--- config.mk ---
export PLATFORM = asap7
export DESIGN_NAME = scan_chain_ctrl_flat
export DESIGN_NICKNAME = d
export VERILOG_FILES = /design/src/rtl/scan_chain_if.sv /design/src/rtl/scan_chain_ctrl.sv /design/src/flat_wrapper.sv
export SDC_FILE = /design/constraint.sdc
export NUM_CORES = 1
export LEC_CHECK = 0
export ABC_CLOCK_PERIOD_IN_PS = 225
export BUFFER_PORTS_ARGS = -buffer_cell BUFx2_ASAP7_75t_R
export CELL_PAD_IN_SITES_DETAIL_PLACEMENT = 0
export CELL_PAD_IN_SITES_GLOBAL_PLACEMENT = 1
export CORE_UTILIZATION = 40
export CORNER = TC
export CTS_CLUSTER_SIZE = 30
export DETAILED_ROUTE_END_ITERATION = 16
export PLACE_DENSITY_LB_ADDON = 0.1
export SETUP_SLACK_MARGIN = 15.0
export SLEW_MARGIN = 20
export SYNTH_ARGS = -nofsm -noshare
export SYNTH_HDL_FRONTEND = slang
export SYNTH_SLANG_ARGS = --single-unit
--- constraint.sdc ---
# times in ps, capacitances in fF
create_clock -name clk -period 225 [get_ports clk]
set_clock_uncertainty 10 [all_clocks]
set_input_delay 45 -clock clk [delete_from_list [all_inputs] [get_ports clk]]
set_output_delay 45 -clock clk [all_outputs]
set_load 0.5 [all_outputs]
--- src/rtl/scan_chain_if.sv ---
// Handshake and chain-side signal bundle for scan_chain_ctrl.
// slave: the controller itself; master: the load producer / capture consumer / chain model.
interface scan_chain_ctrl_if #(
  parameter int unsigned WIDTH = 16
);
  logic             load_valid;
  logic             load_ready;
  logic [WIDTH-1:0] load_data;
  logic             abort;
  logic             scan_en;
  logic             scan_out;
  logic             scan_in;
  logic             update_en;
  logic             cap_valid;
  logic             cap_ready;
  logic [WIDTH-1:0] cap_data;

  modport slave (
    input  load_valid, load_data, abort, scan_in, cap_ready,
    output load_ready, scan_en, scan_out, update_en, cap_valid, cap_data
  );

  modport master (
    output load_valid, load_data, abort, scan_in, cap_ready,
    input  load_ready, scan_en, scan_out, update_en, cap_valid, cap_data
  );
endinterface

--- src/rtl/scan_chain_ctrl.sv ---
// Scan chain controller: shifts a parallel word into an external WIDTH-bit
// flip-flop chain (LSB first), captures what falls out of the chain tail,
// strobes update_en once, then presents the captured word on a valid/ready port.
module scan_chain_ctrl #(
  parameter int unsigned WIDTH = 16
) (
  input  logic              clk,
  input  logic              rst,
  scan_chain_ctrl_if.slave  bus
);

  localparam int unsigned CW = $clog2(WIDTH + 1);

  typedef enum logic [1:0] {
    IDLE,
    SHIFT,
    UPDATE,
    RESP
  } state_t;

  state_t           state;
  state_t           state_nxt;
  logic [WIDTH-1:0] shift_reg;
  logic [WIDTH-1:0] cap_data_q;
  logic [CW-1:0]    cnt;
  logic             last_shift;

  assign last_shift = (cnt == CW'(WIDTH - 1));

  // State register; reset forces IDLE without waiting for a clock edge.
  always_ff @(posedge clk or posedge rst) begin
    if (rst) begin
      state <= IDLE;
    end else begin
      state <= state_nxt;
    end
  end

  // Next-state decode; abort wins over the final-shift transition.
  always_comb begin
    state_nxt = state;
    case (state)
      IDLE:    if (bus.load_valid) state_nxt = SHIFT;
      SHIFT: begin
        if (bus.abort)       state_nxt = IDLE;
        else if (last_shift) state_nxt = UPDATE;
      end
      UPDATE:  state_nxt = RESP;
      RESP:    if (bus.cap_ready) state_nxt = IDLE;
      default: state_nxt = IDLE;
    endcase
  end

  // Datapath: load, shift with bit counter, and capture of the shifted word.
  always_ff @(posedge clk or posedge rst) begin
    if (rst) begin
      shift_reg  <= '0;
      cnt        <= '0;
      cap_data_q <= '0;
    end else begin
      case (state)
        IDLE: begin
          if (bus.load_valid) begin
            shift_reg <= bus.load_data;
            cnt       <= '0;
          end
        end
        SHIFT: begin
          shift_reg <= {bus.scan_in, shift_reg[WIDTH-1:1]};
          // Counter saturates at WIDTH-1 so it never leaves its legal range.
          if (!last_shift) cnt <= cnt + CW'(1);
        end
        UPDATE:  cap_data_q <= shift_reg;
        default: ;
      endcase
    end
  end

  // Outputs decoded from state and registers only; no input reaches an output.
  always_comb begin
    bus.load_ready = 1'b0;
    bus.scan_en    = 1'b0;
    bus.scan_out   = 1'b0;
    bus.update_en  = 1'b0;
    bus.cap_valid  = 1'b0;
    bus.cap_data   = cap_data_q;
    case (state)
      IDLE:   bus.load_ready = 1'b1;
      SHIFT: begin
        bus.scan_en  = 1'b1;
        bus.scan_out = shift_reg[0];
      end
      UPDATE: bus.update_en = 1'b1;
      RESP:   bus.cap_valid = 1'b1;
      default: ;
    endcase
  end

endmodule
--- src/flat_wrapper.sv ---
// flat-port wrapper written by rule: the top's interface ports become plain ports
module scan_chain_ctrl_flat 
#(
  parameter int unsigned WIDTH = 16
)
  (clk, rst, bus_load_valid, bus_load_data, bus_abort, bus_scan_in, bus_cap_ready, bus_load_ready, bus_scan_en, bus_scan_out, bus_update_en, bus_cap_valid, bus_cap_data);
  scan_chain_ctrl_if #(.WIDTH(WIDTH)) bus_i ();
  input  logic clk;
  input  logic rst;
  input wire logic [$bits(bus_i.load_valid)-1:0] bus_load_valid;
  input wire logic [$bits(bus_i.load_data)-1:0] bus_load_data;
  input wire logic [$bits(bus_i.abort)-1:0] bus_abort;
  input wire logic [$bits(bus_i.scan_in)-1:0] bus_scan_in;
  input wire logic [$bits(bus_i.cap_ready)-1:0] bus_cap_ready;
  output wire logic [$bits(bus_i.load_ready)-1:0] bus_load_ready;
  output wire logic [$bits(bus_i.scan_en)-1:0] bus_scan_en;
  output wire logic [$bits(bus_i.scan_out)-1:0] bus_scan_out;
  output wire logic [$bits(bus_i.update_en)-1:0] bus_update_en;
  output wire logic [$bits(bus_i.cap_valid)-1:0] bus_cap_valid;
  output wire logic [$bits(bus_i.cap_data)-1:0] bus_cap_data;
  assign bus_i.load_valid = bus_load_valid;
  assign bus_i.load_data = bus_load_data;
  assign bus_i.abort = bus_abort;
  assign bus_i.scan_in = bus_scan_in;
  assign bus_i.cap_ready = bus_cap_ready;
  assign bus_load_ready = bus_i.load_ready;
  assign bus_scan_en = bus_i.scan_en;
  assign bus_scan_out = bus_i.scan_out;
  assign bus_update_en = bus_i.update_en;
  assign bus_cap_valid = bus_i.cap_valid;
  assign bus_cap_data = bus_i.cap_data;
  scan_chain_ctrl #(.WIDTH(WIDTH)) u_core (.clk(clk), .rst(rst), .bus(bus_i));
endmodule
After elaboration in Yosys (flattened, before gate mapping):

Cells that the tools add are included.

* register bits: 39
* output and inout bits: 21
* word-level logic and storage cells: 33

* add/sub/neg operators: 1
* equality and inequality tests: 8
* muxes and demuxes: 15
* reduce and logical (&&, ||, !) cells: 5

Operators by type and width (count)
* $pmux 16 s2: 1
* $mux 16: 1
* $mux 5: 2
* $pmux 5 s2: 1
* $mux 2: 4
* $pmux 2 s4: 1
* $ne 2x2->1 const B: 3
* $reduce_and 3->1: 2
* $add 5x1->5 const B: 1
* $eq 5x4->1 const B: 1
* $mux 1: 5
* $eq 2x2->1 const B: 2
* $ne 3x2->1 const B: 1
* $eq 2x1->1 const B: 1
* $logic_not 2->1: 1
* $reduce_and 2->1: 1
* $reduce_bool 2->1: 1

Depth between registers and ports, before layout:

Gate-level depths: netlist (run 1).

* word-level depth: 4
* mapped depth: 7

Least setup slack after synthesis (run 1):

No wires, ideal clock.

* path kind: register -> register
* from: register u_core.state[1]
* to: register u_core.shift_reg[0]
* library setup time: 25.2 ps
* arrival: 203.7 ps
* required time: 189.8 ps
* slack: -13.9 ps
* stages on the path, launching flop included: 6
* period minus slack after synthesis: 238.9 ps
* cell sequence: DFFASRHQNx1 > BUFx4f > OA21x2 > BUFx6f > OA211x2 > AOI21x1

* longest elaborated chain between the ends: 3

Ends and longest elaborated chain
* start: declaration: RTL line scan_chain_ctrl.sv:21 `state_t state;`
* start signal: assignment: RTL line scan_chain_ctrl.sv:35 `state <= state_nxt;`
* $eq 2x1->1 or $logic_not 2->1 (tied branches): RTL line scan_chain_ctrl.sv:61 `case (state)`
* $reduce_bool 2->1 (no source line) or $ne 2x2->1 (tied branches)
* $reduce_and 2->1 (no source line)
* end signal: assignment: RTL line scan_chain_ctrl.sv:64 `shift_reg <= bus.load_data;`
* end signal: assignment: RTL line scan_chain_ctrl.sv:69 `shift_reg <= {bus.scan_in, shift_reg[WIDTH-1:1]};`
* end: declaration: RTL line scan_chain_ctrl.sv:23 `logic [WIDTH-1:0] shift_reg;`

Parallel ways exist; a longest one is shown, timed or not.
A chain may end at the register's enable or synchronous reset.

Final worst setup path (run 1):

* from: register u_core.state[0]
* to: output bus_scan_out

* longest elaborated chain between the ends: 2

Ends and longest elaborated chain
* $eq 2x1->1: RTL line scan_chain_ctrl.sv:87 `case (state)`
* $mux 1: RTL line scan_chain_ctrl.sv:87
* end: declaration: RTL line flat_wrapper.sv:17 `output wire logic [$bits(bus_i.scan_out)-1:0] bus_scan_out;`

Every way passes these cells.

==> results.env, run 1 <==
RESULT_OF_THE_RUN='complete, but fails checks'
FAILED_CHECKS='setup timing'
GLOBAL_ROUTE.USAGE.TOTAL=0.0687
RESIDUAL_DRC_COUNT=0
CTS_NUM_SINKS=39
TIMING.SETUP.CRITICAL_PATH_CLASS='register to output port'
DIE_H_UM=10.6
ANTENNA_CELLS=0
VDD.IR_DROP.WORST_mV=7.23
GLOBAL_ROUTE_WIRE_LENGTH_BEFORE_REPAIR_UM=963
SETUP_WS_PS=-54.7
FIN_HOLD_WS_PS=10.2
ROUTED-WL-M3_UM=311
DIE_WIDTH_UM=10.6
YOSYS-TOP-CELLS-COUNT='DFFASRHQNx1_ASAP7_75t_R (39), INVx1_ASAP7_75t_R (36), OA21x2_ASAP7_75t_R (19), OR3x1_ASAP7_75t_R (19), NAND2x1_ASAP7_75t_R (18)'
NETLIST-CELL-TYPE-COUNT=27
SYNTHARSTFLOPSHARE=1.00
IOS=43
CTS_TREE='built'
OVERFLOW=0
SETUP_TOTAL_NEGATIVE_SLACK_PS=-1096
NUM-NETS-FINAL=363
FIN_CRIT_SH=1.24
TRITONCTS.NUM_BUFFERS=5
DIE_AREA_UM2=111
YS_TOP_CELLS_BY_AREA='DFFASRHQNx1_ASAP7_75t_R (50%), OA21x2_ASAP7_75t_R (6.6%), AOI21x1_ASAP7_75t_R (6.4%)'
TIMING.FMAX_MHz=3580
LARGEST_NET_DEGREE_AT_THE_START_OF_GLOBAL_ROUTING=40
TIMING.HOLD.WORST.CLASS='primary input to register'
DRT_ITER0_DRC=29
LAYOUT-AREA-OVERHEAD-VS-SYNTH_PCT=53.6
SYNTH-ADDER-AREA-SHARE=0
ROUTABILITYCONGESTION=0.518
DETAILED_PLACE_HPWL_UM=411
SYNTHESIZED_NETLIST_CELL_COUNT=204
CAP_VIOL_MAX_COUNT=0
FINALINSTANCEAREA_UM2=45.0
CRIT_FANOUT=4
POWER.DENSITY_nW_PER_UM2=34500
WORST_PATH_MAX_DELAY_CELL='DFFASRHQNx1_ASAP7_75t_R'
WORST_PIN_SLEW_PS=73.1
SLEW_HEADROOM=0.772
REPORT.FINAL.SETUP_VIOL=40
TIMING.RR.END='u_core.shift_reg[9]'
TIMING.HOLD.WORST_ENDPOINT='u_core.shift_reg[3]'
R2R-START='u_core.state[0]'
LAUNCH_INSTANCE_OF_THE_WORST_MIN_DELAY_PATH='bus_load_data[3]'
SYNTHMOSTINSTANTIATEDCELL='DFFASRHQNx1_ASAP7_75t_R'
TIMING.FINAL.HOLD_VIOLATIONS=0
SYNTHSIMPLEGATEAREAFRAC=0.156
WORST-ENDPOINT-ARRIVAL_PS=225
PERIOD_NEEDED_PS=280
IO_BUFFERS=42
STARTPOINT_TYPE='register'
SYNTH-WARNING-COUNT=1
SLOWEST_DELAY_PS=74
FINALMAXSLEWVIOLATIONS=0
YS_FF_LATCH=39
CRITPATHCAPTURETYPE='output port'
SYNTH_TOP_AREA_FRAC=0.504
CTSROOTBUFFERMASTER='BUFx2_ASAP7_75t_R'
EFFECTIVE_UTILIZATION_AT_FLOORPLAN=0.410
SETUP_REPAIR_AFTER_GLOBAL_ROUTING_MISSED_ITS_MARGIN='true'
MIN_PATH_CELLS=4
SYNTH_COMPOUND_AREA_FRAC=0.235
DETAIL-ROUTE-ANTENNA-NETS=0
TIMING.CRITICAL_PATH.MODE_CELL='BUFx6f_ASAP7_75t_R'
FILLERS=424
DRIVE_ABOVE_1_SHARE=0.494
WL_M2_UM=235
POST_SYNTH.CELL_AREA_AVG_UM2=0.144
FINALCOREUTILIZATION=0.630
CLK-INSERTION-DELAY-LATE_PS=55
POST_DRT_VIA_CELL_RATIO=5.83
FINALWIRELENGTH_UM=623
CELLLEAKAGEPOWER_nW=39.3
PATH_CELLS='BUFx6f, INVx5, NAND2x2, BUFx6f, NOR2x2, BUFx3'
POST_PLACEMENT_CELL_AREA_UM2=37.5
POSTSYNTH.TOPFLOPCELL='DFFASRHQNx1_ASAP7_75t_R'
CTS_MAX_LEVEL=2
CLOCK_SLEW_AT_THE_REGISTER_CLOCK_PINS_OF_THE_WORST_SETUP_AND_HOLD_PATHS_PS=39
TIMING.REG2REG.WORST_PATH_DEPTH=9
AVGROUTEDWIREPERCELL_UM=1.54
CLOCK_TREE.BUFFER_DEPTH=2
DR_VIAS=2355
YOSYS.AREA_SHARE.XOR_XNOR=0
COREAREA_UM2=71.4
DESIGN_POWER_TOTAL_W=0.00156
GRT_PASS1_VIAS=2169
SYNTH_COMB_AREA_LEADER='compound AO/OA/AOI/OAI gates'
SETUP.REG_TO_REG.WORST_SLACK_PS=-37
M4_WIRELENGTH_UM=49
YOSYSTOPAREACELL='DFFASRHQNx1_ASAP7_75t_R'
DRT_PRE_ANTENNA_ITERS=2
YOSYSSEQAREASHARE=0.504
FLOORPLAN.ROWS=31
CRITPATHREQUIREDTIME_PS=170
NETLIST_AREA_UM2=29.3
==> metrics by stage <==
stage	worst slack, ps	cells
2_1_floorplan	-10.4	242
3_3_place_gp	-5.83	362
3_5_place_dp	-7.32	362
4_1_cts	-55.1	388
5_1_grt	-62.4	404
6_report	-54.7	404
==> report_power, final <==
group / internal, W / switching, W
logic: 0.000590 / 0.000387
registers: 0.000360 / 0.0000895
clock network: 0.0000579 / 0.0000706
total: 0.00101 / 0.000547
==> how the worst max path moves through the flow <==
stage / startpoint / to / slack (ps) / depth (start not counted)
floorplan: u_core.cnt[1] / u_core.state[1] / -10 / 4
detailed placement: u_core.state[0] / u_core.shift_reg[13] / -7 / 5
global route: u_core.state[0] / bus_scan_out / -62 / 6
finish: u_core.state[0] / bus_scan_out / -55 / 6
CTS: u_core.state[0] / bus_scan_out / -55 / 6
global placement: u_core.state[0] / u_core.shift_reg[13] / -6 / 5
==> critical path: cells and delay by family (launching register included) <==
kind                   cells  cell delay, ps
and+or+nand+nor            2              21
DFF                        1              74
buffers and inverters      4              74
==> cells in the final DEF (no fill, tap or decap), types with 2 or more instances in the layout <==
master                   Yosys  routed
AND3x1_ASAP7_75t_R           2       2
AO21x1_ASAP7_75t_R           6       6
AOI21x1_ASAP7_75t_R         16      16
AOI22x1_ASAP7_75t_R          3       3
BUFx12f_ASAP7_75t_R          0      11
BUFx2_ASAP7_75t_R            3      33
BUFx3_ASAP7_75t_R            5      47
BUFx6f_ASAP7_75t_R           3      16
DFFASRHQNx1_ASAP7_75t_R     39      39
INVx1_ASAP7_75t_R           36      36
NAND2x1_ASAP7_75t_R         18       4
NAND2x2_ASAP7_75t_R          1      15
NOR2x1_ASAP7_75t_R           6       4
NOR2x2_ASAP7_75t_R           0       2
OA211x2_ASAP7_75t_R         15      15
OA21x2_ASAP7_75t_R          19      20
OR3x1_ASAP7_75t_R           19      19
TIEHIx1_ASAP7_75t_R          1      39
==> routing by layer <==
layer | GRT usage | up-vias | part of all wire
M4 | 0.0245 | 28 | 0.079
M2 | 0.146 | 1315 | 0.38
M7 | 0 | - | 0
M6 | 0 | 0 | 0
M5 | 0.0266 | 0 | 0.043
M1 | - | 905 | -
M3 | 0.138 | 107 | 0.50
==> layout make-up <==
cell class | instances | area (um2) | area share
flip-flops and latches | 39 | 14.8 | 0.328
inverters | 39 | 1.88 | 0.0418
tie cells | 39 | 1.71 | 0.0379
clock inverters | 1 | 0.0729 | 0.00162
clock buffers | 7 | 0.744 | 0.0165
repair buffers | 103 | 11.5 | 0.255
multi-input cells | 114 | 12.5 | 0.278
well taps | 62 | 1.81 | 0.0402
==> logic make-up (layout without fill, tap and decap cells) <==
| logic type | Yosys count | in the layout |
|---|---|---|
| buffers and inverters | 51 | 150 |
| flip-flops | 39 | 39 |
| AND/OR/NAND/NOR | 51 | 51 |
| AO/OA/AOI/OAI | 62 | 63 |
| other | 1 | 39 |
==> timing repair <==
item | in CTS | in global routing
setup buffers | 12 | 16
cloned | 3 | 2
setup endpoints to repair | 41 | 59
hold buffers | 3 | 1
resized for setup | 35 | 51
pin swaps | 4 | 15
endpoints found under the hold margin | 2 | 7
No activity file was read; power rests on OpenSTA's default activity.
==> run 2: changes to the inputs <==
Settings changed: ABC_AREA set to 1, CORE_UTILIZATION 40 to 41.
==> run 2 against run 1 <==
Largest power group unchanged. Worst hold slack worse by 7.8 ps. Register-to-register slack barely moved. Sequential cell count did not move. Largest cell class is now multi-input combinational cells. Combinational power is 1% lower. Sequential share of layout area is 2.0 points lower. The run still ends with setup timing unresolved.
==> results.env, run 2 <==
CTS_TREE='built'
CRITICAL_PATH.STARTPOINT='u_core.state[1]'
CRITPATHCAPTURETYPE='output port'
ROUTED-WL-M3_UM=313
GRT_PASS1_VIAS=2154
SYNTH_COMPOUND_AREA_FRAC=0.197
CRITPATHREQUIREDTIME_PS=170
TIMING.FINAL.HOLD_VIOLATIONS=0
PERIOD_NEEDED_PS=277
ROUTABILITYCONGESTION=0.521
CTSROOTBUFFERMASTER='BUFx2_ASAP7_75t_R'
FINALMAXSLEWVIOLATIONS=0
SYNTHSIMPLEGATEAREAFRAC=0.235
DRT_PRE_ANTENNA_ITERS=2
DRT_ITER0_DRC=32
VDD.IR_DROP.WORST_mV=7.32
CLOCK_TREE.BUFFER_DEPTH=2
COREAREA_UM2=75.1
CLOCK_SLEW_AT_THE_REGISTER_CLOCK_PINS_OF_THE_WORST_SETUP_AND_HOLD_PATHS_PS=39
AVGROUTEDWIREPERCELL_UM=1.48
LARGEST_NET_DEGREE_AT_THE_START_OF_GLOBAL_ROUTING=33
POWER.DENSITY_nW_PER_UM2=31300
STARTPOINT_TYPE='register'
DRIVE_ABOVE_1_SHARE=0.479
CELLLEAKAGEPOWER_nW=39.1
TOP_LIBRARY_CELLS_BY_USAGE_IN_THE_LAYOUT_FILL_AND_TAPS_ASIDE='BUFx3_ASAP7_75t_R (44), DFFASRHQNx1_ASAP7_75t_R (39), TIEHIx1_ASAP7_75t_R (39)'
YOSYSSEQAREASHARE=0.470
SYNTHARSTFLOPSHARE=1.00
YOSYSTOPAREACELL='DFFASRHQNx1_ASAP7_75t_R'
M4_WIRELENGTH_UM=39
POST_PLACEMENT_CELL_AREA_UM2=39.2
DIE_WIDTH_UM=10.8
FINALNONFILLERCELLS=421
EFFECTIVE_UTILIZATION_AT_FLOORPLAN=0.418
DIE_AREA_UM2=116
FIN_CRIT_SH=1.23
TIMING.SETUP.CRITICAL_PATH_CLASS='register to output port'
SETUP_WS_PS=-51.7
DR.MAX_LAYER_USED='M5'
YS_FF_LATCH=39
SYNTH-WARNING-COUNT=1
ANTENNA_CELLS=0
SLEW_HEADROOM=0.770
RESIDUAL_DRC_COUNT=0
SYNTH_COMB_AREA_LEADER='simple AND/OR/NAND/NOR gates'
FIN_HOLD_WS_PS=2.40
CLK-INSERTION-DELAY-LATE_PS=54
TIMING.FMAX_MHz=3610
POST_SYNTH.CELL_AREA_AVG_UM2=0.142
TRITONCTS.NUM_BUFFERS=5
FAILED_CHECKS='setup timing'
SYNTHMOSTINSTANTIATEDCELL='DFFASRHQNx1_ASAP7_75t_R'
DETAILED_PLACE_HPWL_UM=416
WL_M2_UM=240
IO_BUFFERS=42
R2R-START='u_core.state[0]'
SYNTHESIZED_NETLIST_CELL_COUNT=222
FINALCOREUTILIZATION=0.639
WORST-ENDPOINT-ARRIVAL_PS=222
DIE_H_UM=10.8
SYNTH-ADDER-AREA-SHARE=0
WORST_PIN_SLEW_PS=73.6
SETUP_REPAIR_AFTER_GLOBAL_ROUTING_MISSED_ITS_MARGIN='true'
YOSYS-TOP-CELLS-COUNT='DFFASRHQNx1_ASAP7_75t_R (39), NOR2x1_ASAP7_75t_R (36), AO21x1_ASAP7_75t_R (35)'
FINALINSTANCEAREA_UM2=48.0
CTS_MAX_LEVEL=2
NETLIST_AREA_UM2=31.4
FINALWIRELENGTH_UM=625
SYNTH_TOP_AREA_FRAC=0.470
CRIT_FANOUT=3
NETLIST-CELL-TYPE-COUNT=24
YOSYS.AREA_SHARE.XOR_XNOR=0
DR_VIAS=2267
NUM-NETS-FINAL=378
DETAIL-ROUTE-ANTENNA-NETS=0
CAP_VIOL_MAX_COUNT=0
TIMING.HOLD.WORST.CLASS='primary input to asynchronous set/reset pin'
FILLERS=429
YS_TOP_CELLS_BY_AREA='DFFASRHQNx1_ASAP7_75t_R (47%), NOR2x1_ASAP7_75t_R (10%), AO21x1_ASAP7_75t_R (9.7%)'
LEADING_CELL_TYPE_IN_THE_LAYOUT_FILL_AND_TAPS_EXCLUDED='BUFx3_ASAP7_75t_R'
FLOORPLAN.ROWS=32
OVERFLOW=0
RESULT_OF_THE_RUN='complete, but fails checks'
POST_DRT_VIA_CELL_RATIO=5.38
LAYOUT-AREA-OVERHEAD-VS-SYNTH_PCT=52.7
IOS=43
CTS_NUM_SINKS=39
DP_CELLS=379
REPORT.FINAL.SETUP_VIOL=44
GLOBAL_ROUTE_WIRE_LENGTH_BEFORE_REPAIR_UM=995
GLOBAL_ROUTE.USAGE.TOTAL=0.0684
POSTSYNTH.TOPFLOPCELL='DFFASRHQNx1_ASAP7_75t_R'
-- run 2: changes by cell type in the layout (fill, tap and decap cells not counted), sizes merged, moves of 4 or more --
cell / change
AND2: +17
AO21: +29
INV: -7
NAND2: -4
NOR2: +30
OA21: -19
OA211: -15
OAI21: +5
OR3: -18
-- run 2: final timing paths --
| kind | slack, ps | depth (start not counted) | to |
|---|---|---|---|
| setup / recovery | -52 | 5 | bus_scan_out |
| hold / removal | 2 | 3 | u_core.bus.cap_data[12] |
| setup reg to reg | -36 | 10 | u_core.shift_reg[3] |
| hold reg to reg | 58 | 2 | u_core.bus.cap_data[15] |
| max in group asynchronous | 122 | 4 | u_core.bus.cap_data[3] |
| min in group clk | 7 | 4 | u_core.shift_reg[13] |
-- run 2: repair_timing --
item	CTS	global route
setup buffers	12	17
gates cloned	5	0
hold endpoints to repair	7	0
hold buffers	1	0
resized for setup	68	46
pin swaps	9	10
setup endpoints to repair	44	60
-- run 2: cells by family after synthesis --
kind of cell / count (synthesis)
AO/OA/AOI/OAI: 61
buffers and inverters: 43
flip-flops: 39
other: 1
AND/OR/NAND/NOR: 78
-- run 2: final cells by class --
cell class,count,area [um2],area share
inverter,32,1.72,0.0358
tap,64,1.87,0.0389
tie,39,1.71,0.0355
clock inverter,1,0.0875,0.00182
sequential,39,14.8,0.308
multi-input combinational,139,16.2,0.338
timing repair buffer,100,10.9,0.228
clock buffer,7,0.642,0.0134
-- run 2: metal layers --
| metal | track usage | vias to the layer above |
|---|---|---|
| M1 | - | 918 |
| M2 | 0.155 | 1233 |
| M3 | 0.133 | 83 |
| M4 | 0.0226 | 33 |
| M5 | 0.0261 | 0 |
| M6 | 0 | 0 |
| M7 | 0 | - |
-- run 2: per-stage QoR --
step                      setup slack (ps)  total power [W]  TNS [ps]
after global routing                 -61.2          0.00156     -1559
after global placement               -9.50          0.00104      -183
after CTS                            -51.9          0.00137      -770
after detailed placement             -14.2          0.00105      -251
final                                -51.7          0.00150     -1204
after floorplan                      -6.02         0.000904     -68.0
-- run 2: worst max-delay path: stages (launching register included) --
cell,delay (ps)
DFFASRHQNx1_ASAP7_75t_R,72
BUFx3_ASAP7_75t_R,29
NAND2x2_ASAP7_75t_R,19
BUFx6f_ASAP7_75t_R,20
NOR2x1_ASAP7_75t_R,8
BUFx3_ASAP7_75t_R,20
-- run 2: report_power, final --
part	leakage, nW	internal (W)	switching [W]
logic	31.4	0.000543	0.000420
clock network	0.819	0.0000477	0.0000704
registers	6.87	0.000343	0.0000799
==> run 3: changes to the inputs <==
Settings changed: SETUP_SLACK_MARGIN 15.0 to 20.0.
==> run 3 against run 2 <==
The run still ends with setup timing unresolved. Critical path type unchanged. Design area decreased by 4.6%. Worst hold slack improved by 8.1 ps. Maximum frequency decreased by 0.54%. Global-route usage decreased by 0.37 points. Count of clock-buffer cells in the layout unchanged. Non-clock buffer count decreased by 3. Core utilization decreased by 3.0 points. Critical path depth increased by 1. Wire length decreased by 7.0%. Largest cell class is now registers. First-iteration DRC count increased by 28%. Total power decreased by 5.4%. Via count decreased by 1.2%.
==> results.env, run 3 (synthesis results as in run 2) <==
CLOCK_SLEW_AT_THE_REGISTER_CLOCK_PINS_OF_THE_WORST_SETUP_AND_HOLD_PATHS_PS=34
POST_CTS_HOLD_BUFFER_COUNT=0
VDD.IR_DROP.WORST_mV=7.55
TIMING.SETUP.CRITICAL_PATH_CLASS='register to output port'
RESULT_OF_THE_RUN='complete, but fails checks'
IOS=43
AVGROUTEDWIREPERCELL_UM=1.39
M4_WIRELENGTH_UM=48
DRT_PRE_ANTENNA_ITERS=3
GLOBAL_ROUTE_WIRE_LENGTH_BEFORE_REPAIR_UM=937
TOP_LIBRARY_CELLS_BY_USAGE_IN_THE_LAYOUT_FILL_AND_TAPS_ASIDE='BUFx3_ASAP7_75t_R (48), DFFASRHQNx1_ASAP7_75t_R (39), TIEHIx1_ASAP7_75t_R (39)'
TRITONCTS.NUM_BUFFERS=5
CRITICAL_PATH.STARTPOINT='u_core.state[0]'
FINALINSTANCEAREA_UM2=45.8
POWER.DENSITY_nW_PER_UM2=31100
FIN_CRIT_SH=1.24
DETAILED_PLACE_HPWL_UM=407
PATH_CELLS='BUFx6f, INVx6, NAND2x2, BUFx6f, NOR2x2, BUFx3'
REPORT.FINAL.SETUP_VIOL=42
INTERNAL_POWER_W=0.000903
DIE_AREA_UM2=116
DR_VIAS=2240
SWSHARE=0.365
CLOCK_SHARE_OF_POWER=0.084
POWER.SEQUENTIAL.FRACTION=0.287
LAUNCH_INSTANCE_OF_THE_WORST_MIN_DELAY_PATH='bus_load_data[12]'
LARGEST_NET_DEGREE_AT_THE_START_OF_GLOBAL_ROUTING=40
COREAREA_UM2=75.1
ROUTED-WL-M3_UM=282
NUM-NETS-FINAL=375
CTS_TREE='built'
DRIVE_ABOVE_1_SHARE=0.422
FAILED_CHECKS='setup timing'
ROUTABILITYCONGESTION=0.520
FINALNONFILLERCELLS=417
CTS_MAX_LEVEL=2
ANTENNA_CELLS=0
FINALWIRELENGTH_UM=581
RESIDUAL_DRC_COUNT=0
TIMING.HOLD.WORST.CLASS='primary input to register'
SLEW_HEADROOM=0.631
LEADING_CELL_TYPE_IN_THE_LAYOUT_FILL_AND_TAPS_EXCLUDED='BUFx3_ASAP7_75t_R'
CRIT_FANOUT=3
LAYOUT-AREA-OVERHEAD-VS-SYNTH_PCT=45.6
SETUP_WS_PS=-53.2
FLOORPLAN.ROWS=32
R2R-START='u_core.state[0]'
WL_M2_UM=229
SETUP_REPAIR_AFTER_GLOBAL_ROUTING_MISSED_ITS_MARGIN='true'
CELLLEAKAGEPOWER_nW=36.1
IO_BUFFERS=42
DRT_ITER0_DRC=41
CLOCK_TREE.BUFFER_DEPTH=2
CAP_VIOL_MAX_COUNT=0
CRITPATHREQUIREDTIME_PS=170
PERIOD_NEEDED_PS=278
GRT_PASS1_VIAS=2114
CTSROOTBUFFERMASTER='BUFx2_ASAP7_75t_R'
OVERFLOW=0
WORST_PATH_MAX_DELAY_CELL='DFFASRHQNx1_ASAP7_75t_R'
POWER.SWITCHING_W=0.000519
FILLERS=427
DIE_H_UM=10.8
FINALMAXSLEWVIOLATIONS=0
POST_PLACEMENT_CELL_AREA_UM2=39.3
SLOWEST_DELAY_PS=74
CRITPATHCAPTURETYPE='output port'
CLK-INSERTION-DELAY-LATE_PS=52
COMB_POWER_SHARE=0.629
DIE_WIDTH_UM=10.8
TIMING.CRITICAL_PATH.MODE_CELL='BUFx6f_ASAP7_75t_R'
WORST_PIN_SLEW_PS=118
CTS_NUM_SINKS=39
GLOBAL_ROUTE.USAGE.TOTAL=0.0647
POST_DRT_VIA_CELL_RATIO=5.37
DETAIL-ROUTE-ANTENNA-NETS=0
TIMING.FMAX_MHz=3590
STARTPOINT_TYPE='register'
DP_CELLS=378
TIMING.FINAL.HOLD_VIOLATIONS=0
EFFECTIVE_UTILIZATION_AT_FLOORPLAN=0.418
WORST-ENDPOINT-ARRIVAL_PS=223
## run 3: what timing repair did
action	CTS	global route
cloned	1	3
pin swaps	6	9
resized for setup	21	46
hold endpoints to repair	0	0
setup buffers	6	22
endpoints found under the setup margin	46	60
## run 3: stage by stage
step	total power, W	util	hold WS [ps]	setup WS [ps]	setup TNS (ps)
3_3_place_gp	0.00105	0.523	59.7	-9.31	-161
4_1_cts	0.00126	0.556	9.95	-57.9	-907
5_1_grt	0.00148	0.609	8.93	-62.9	-1632
3_5_place_dp	0.00106	0.523	59.6	-11.5	-225
2_1_floorplan	0.000909	-	51.7	-6.02	-67.8
6_report	0.00142	0.609	10.5	-53.2	-1298
## run 3: layout make-up
| type | instances | area [um2] | area share |
|---|---|---|---|
| tap | 64 | 1.87 | 0.0408 |
| sequential | 39 | 14.8 | 0.323 |
| tie | 39 | 1.71 | 0.0373 |
| clock buffer | 7 | 0.744 | 0.0162 |
| timing repair buffer | 97 | 10.4 | 0.227 |
| inverter | 32 | 1.69 | 0.0369 |
| multi-input combinational | 139 | 14.6 | 0.318 |
## run 3: worst max-delay path: cells and delay by family, from the launching register on
family	cells	cell delay, ps
buffers and inverters	4	74
DFF	1	74
and+or+nand+nor	2	21
## run 3: power by group through the flow
stage	clock [W]	combinational (W)	sequential, W
floorplan	0	0.000504	0.000405
global placement	0	0.000633	0.000418
detailed placement	0	0.000638	0.000419
CTS	0.000122	0.000729	0.000410
global route	0.000127	0.000937	0.000417
finish	0.000120	0.000895	0.000409
## run 3: path summary, 6_finish.rpt
| check | to | slack (ps) | cells past startpoint |
|---|---|---|---|
| min in group asynchronous | u_core.bus.cap_data[11] | 16 | 3 |
| max in group asynchronous | u_core.cnt[4] | 153 | 3 |
| setup reg to reg | u_core.shift_reg[12] | -41 | 10 |
| hold / removal | u_core.shift_reg[12] | 11 | 4 |
| setup / recovery | bus_scan_out | -53 | 6 |
| hold reg to reg | u_core.bus.cap_data[13] | 59 | 2 |
## run 3: layer usage
metal,share of wire,global-route usage,up-vias
M2,0.39,0.147,1216
M5,0.036,0.0212,0
M3,0.49,0.124,83
M7,0,0,-
M6,0,0,0
M1,-,-,913
M4,0.083,0.0258,28
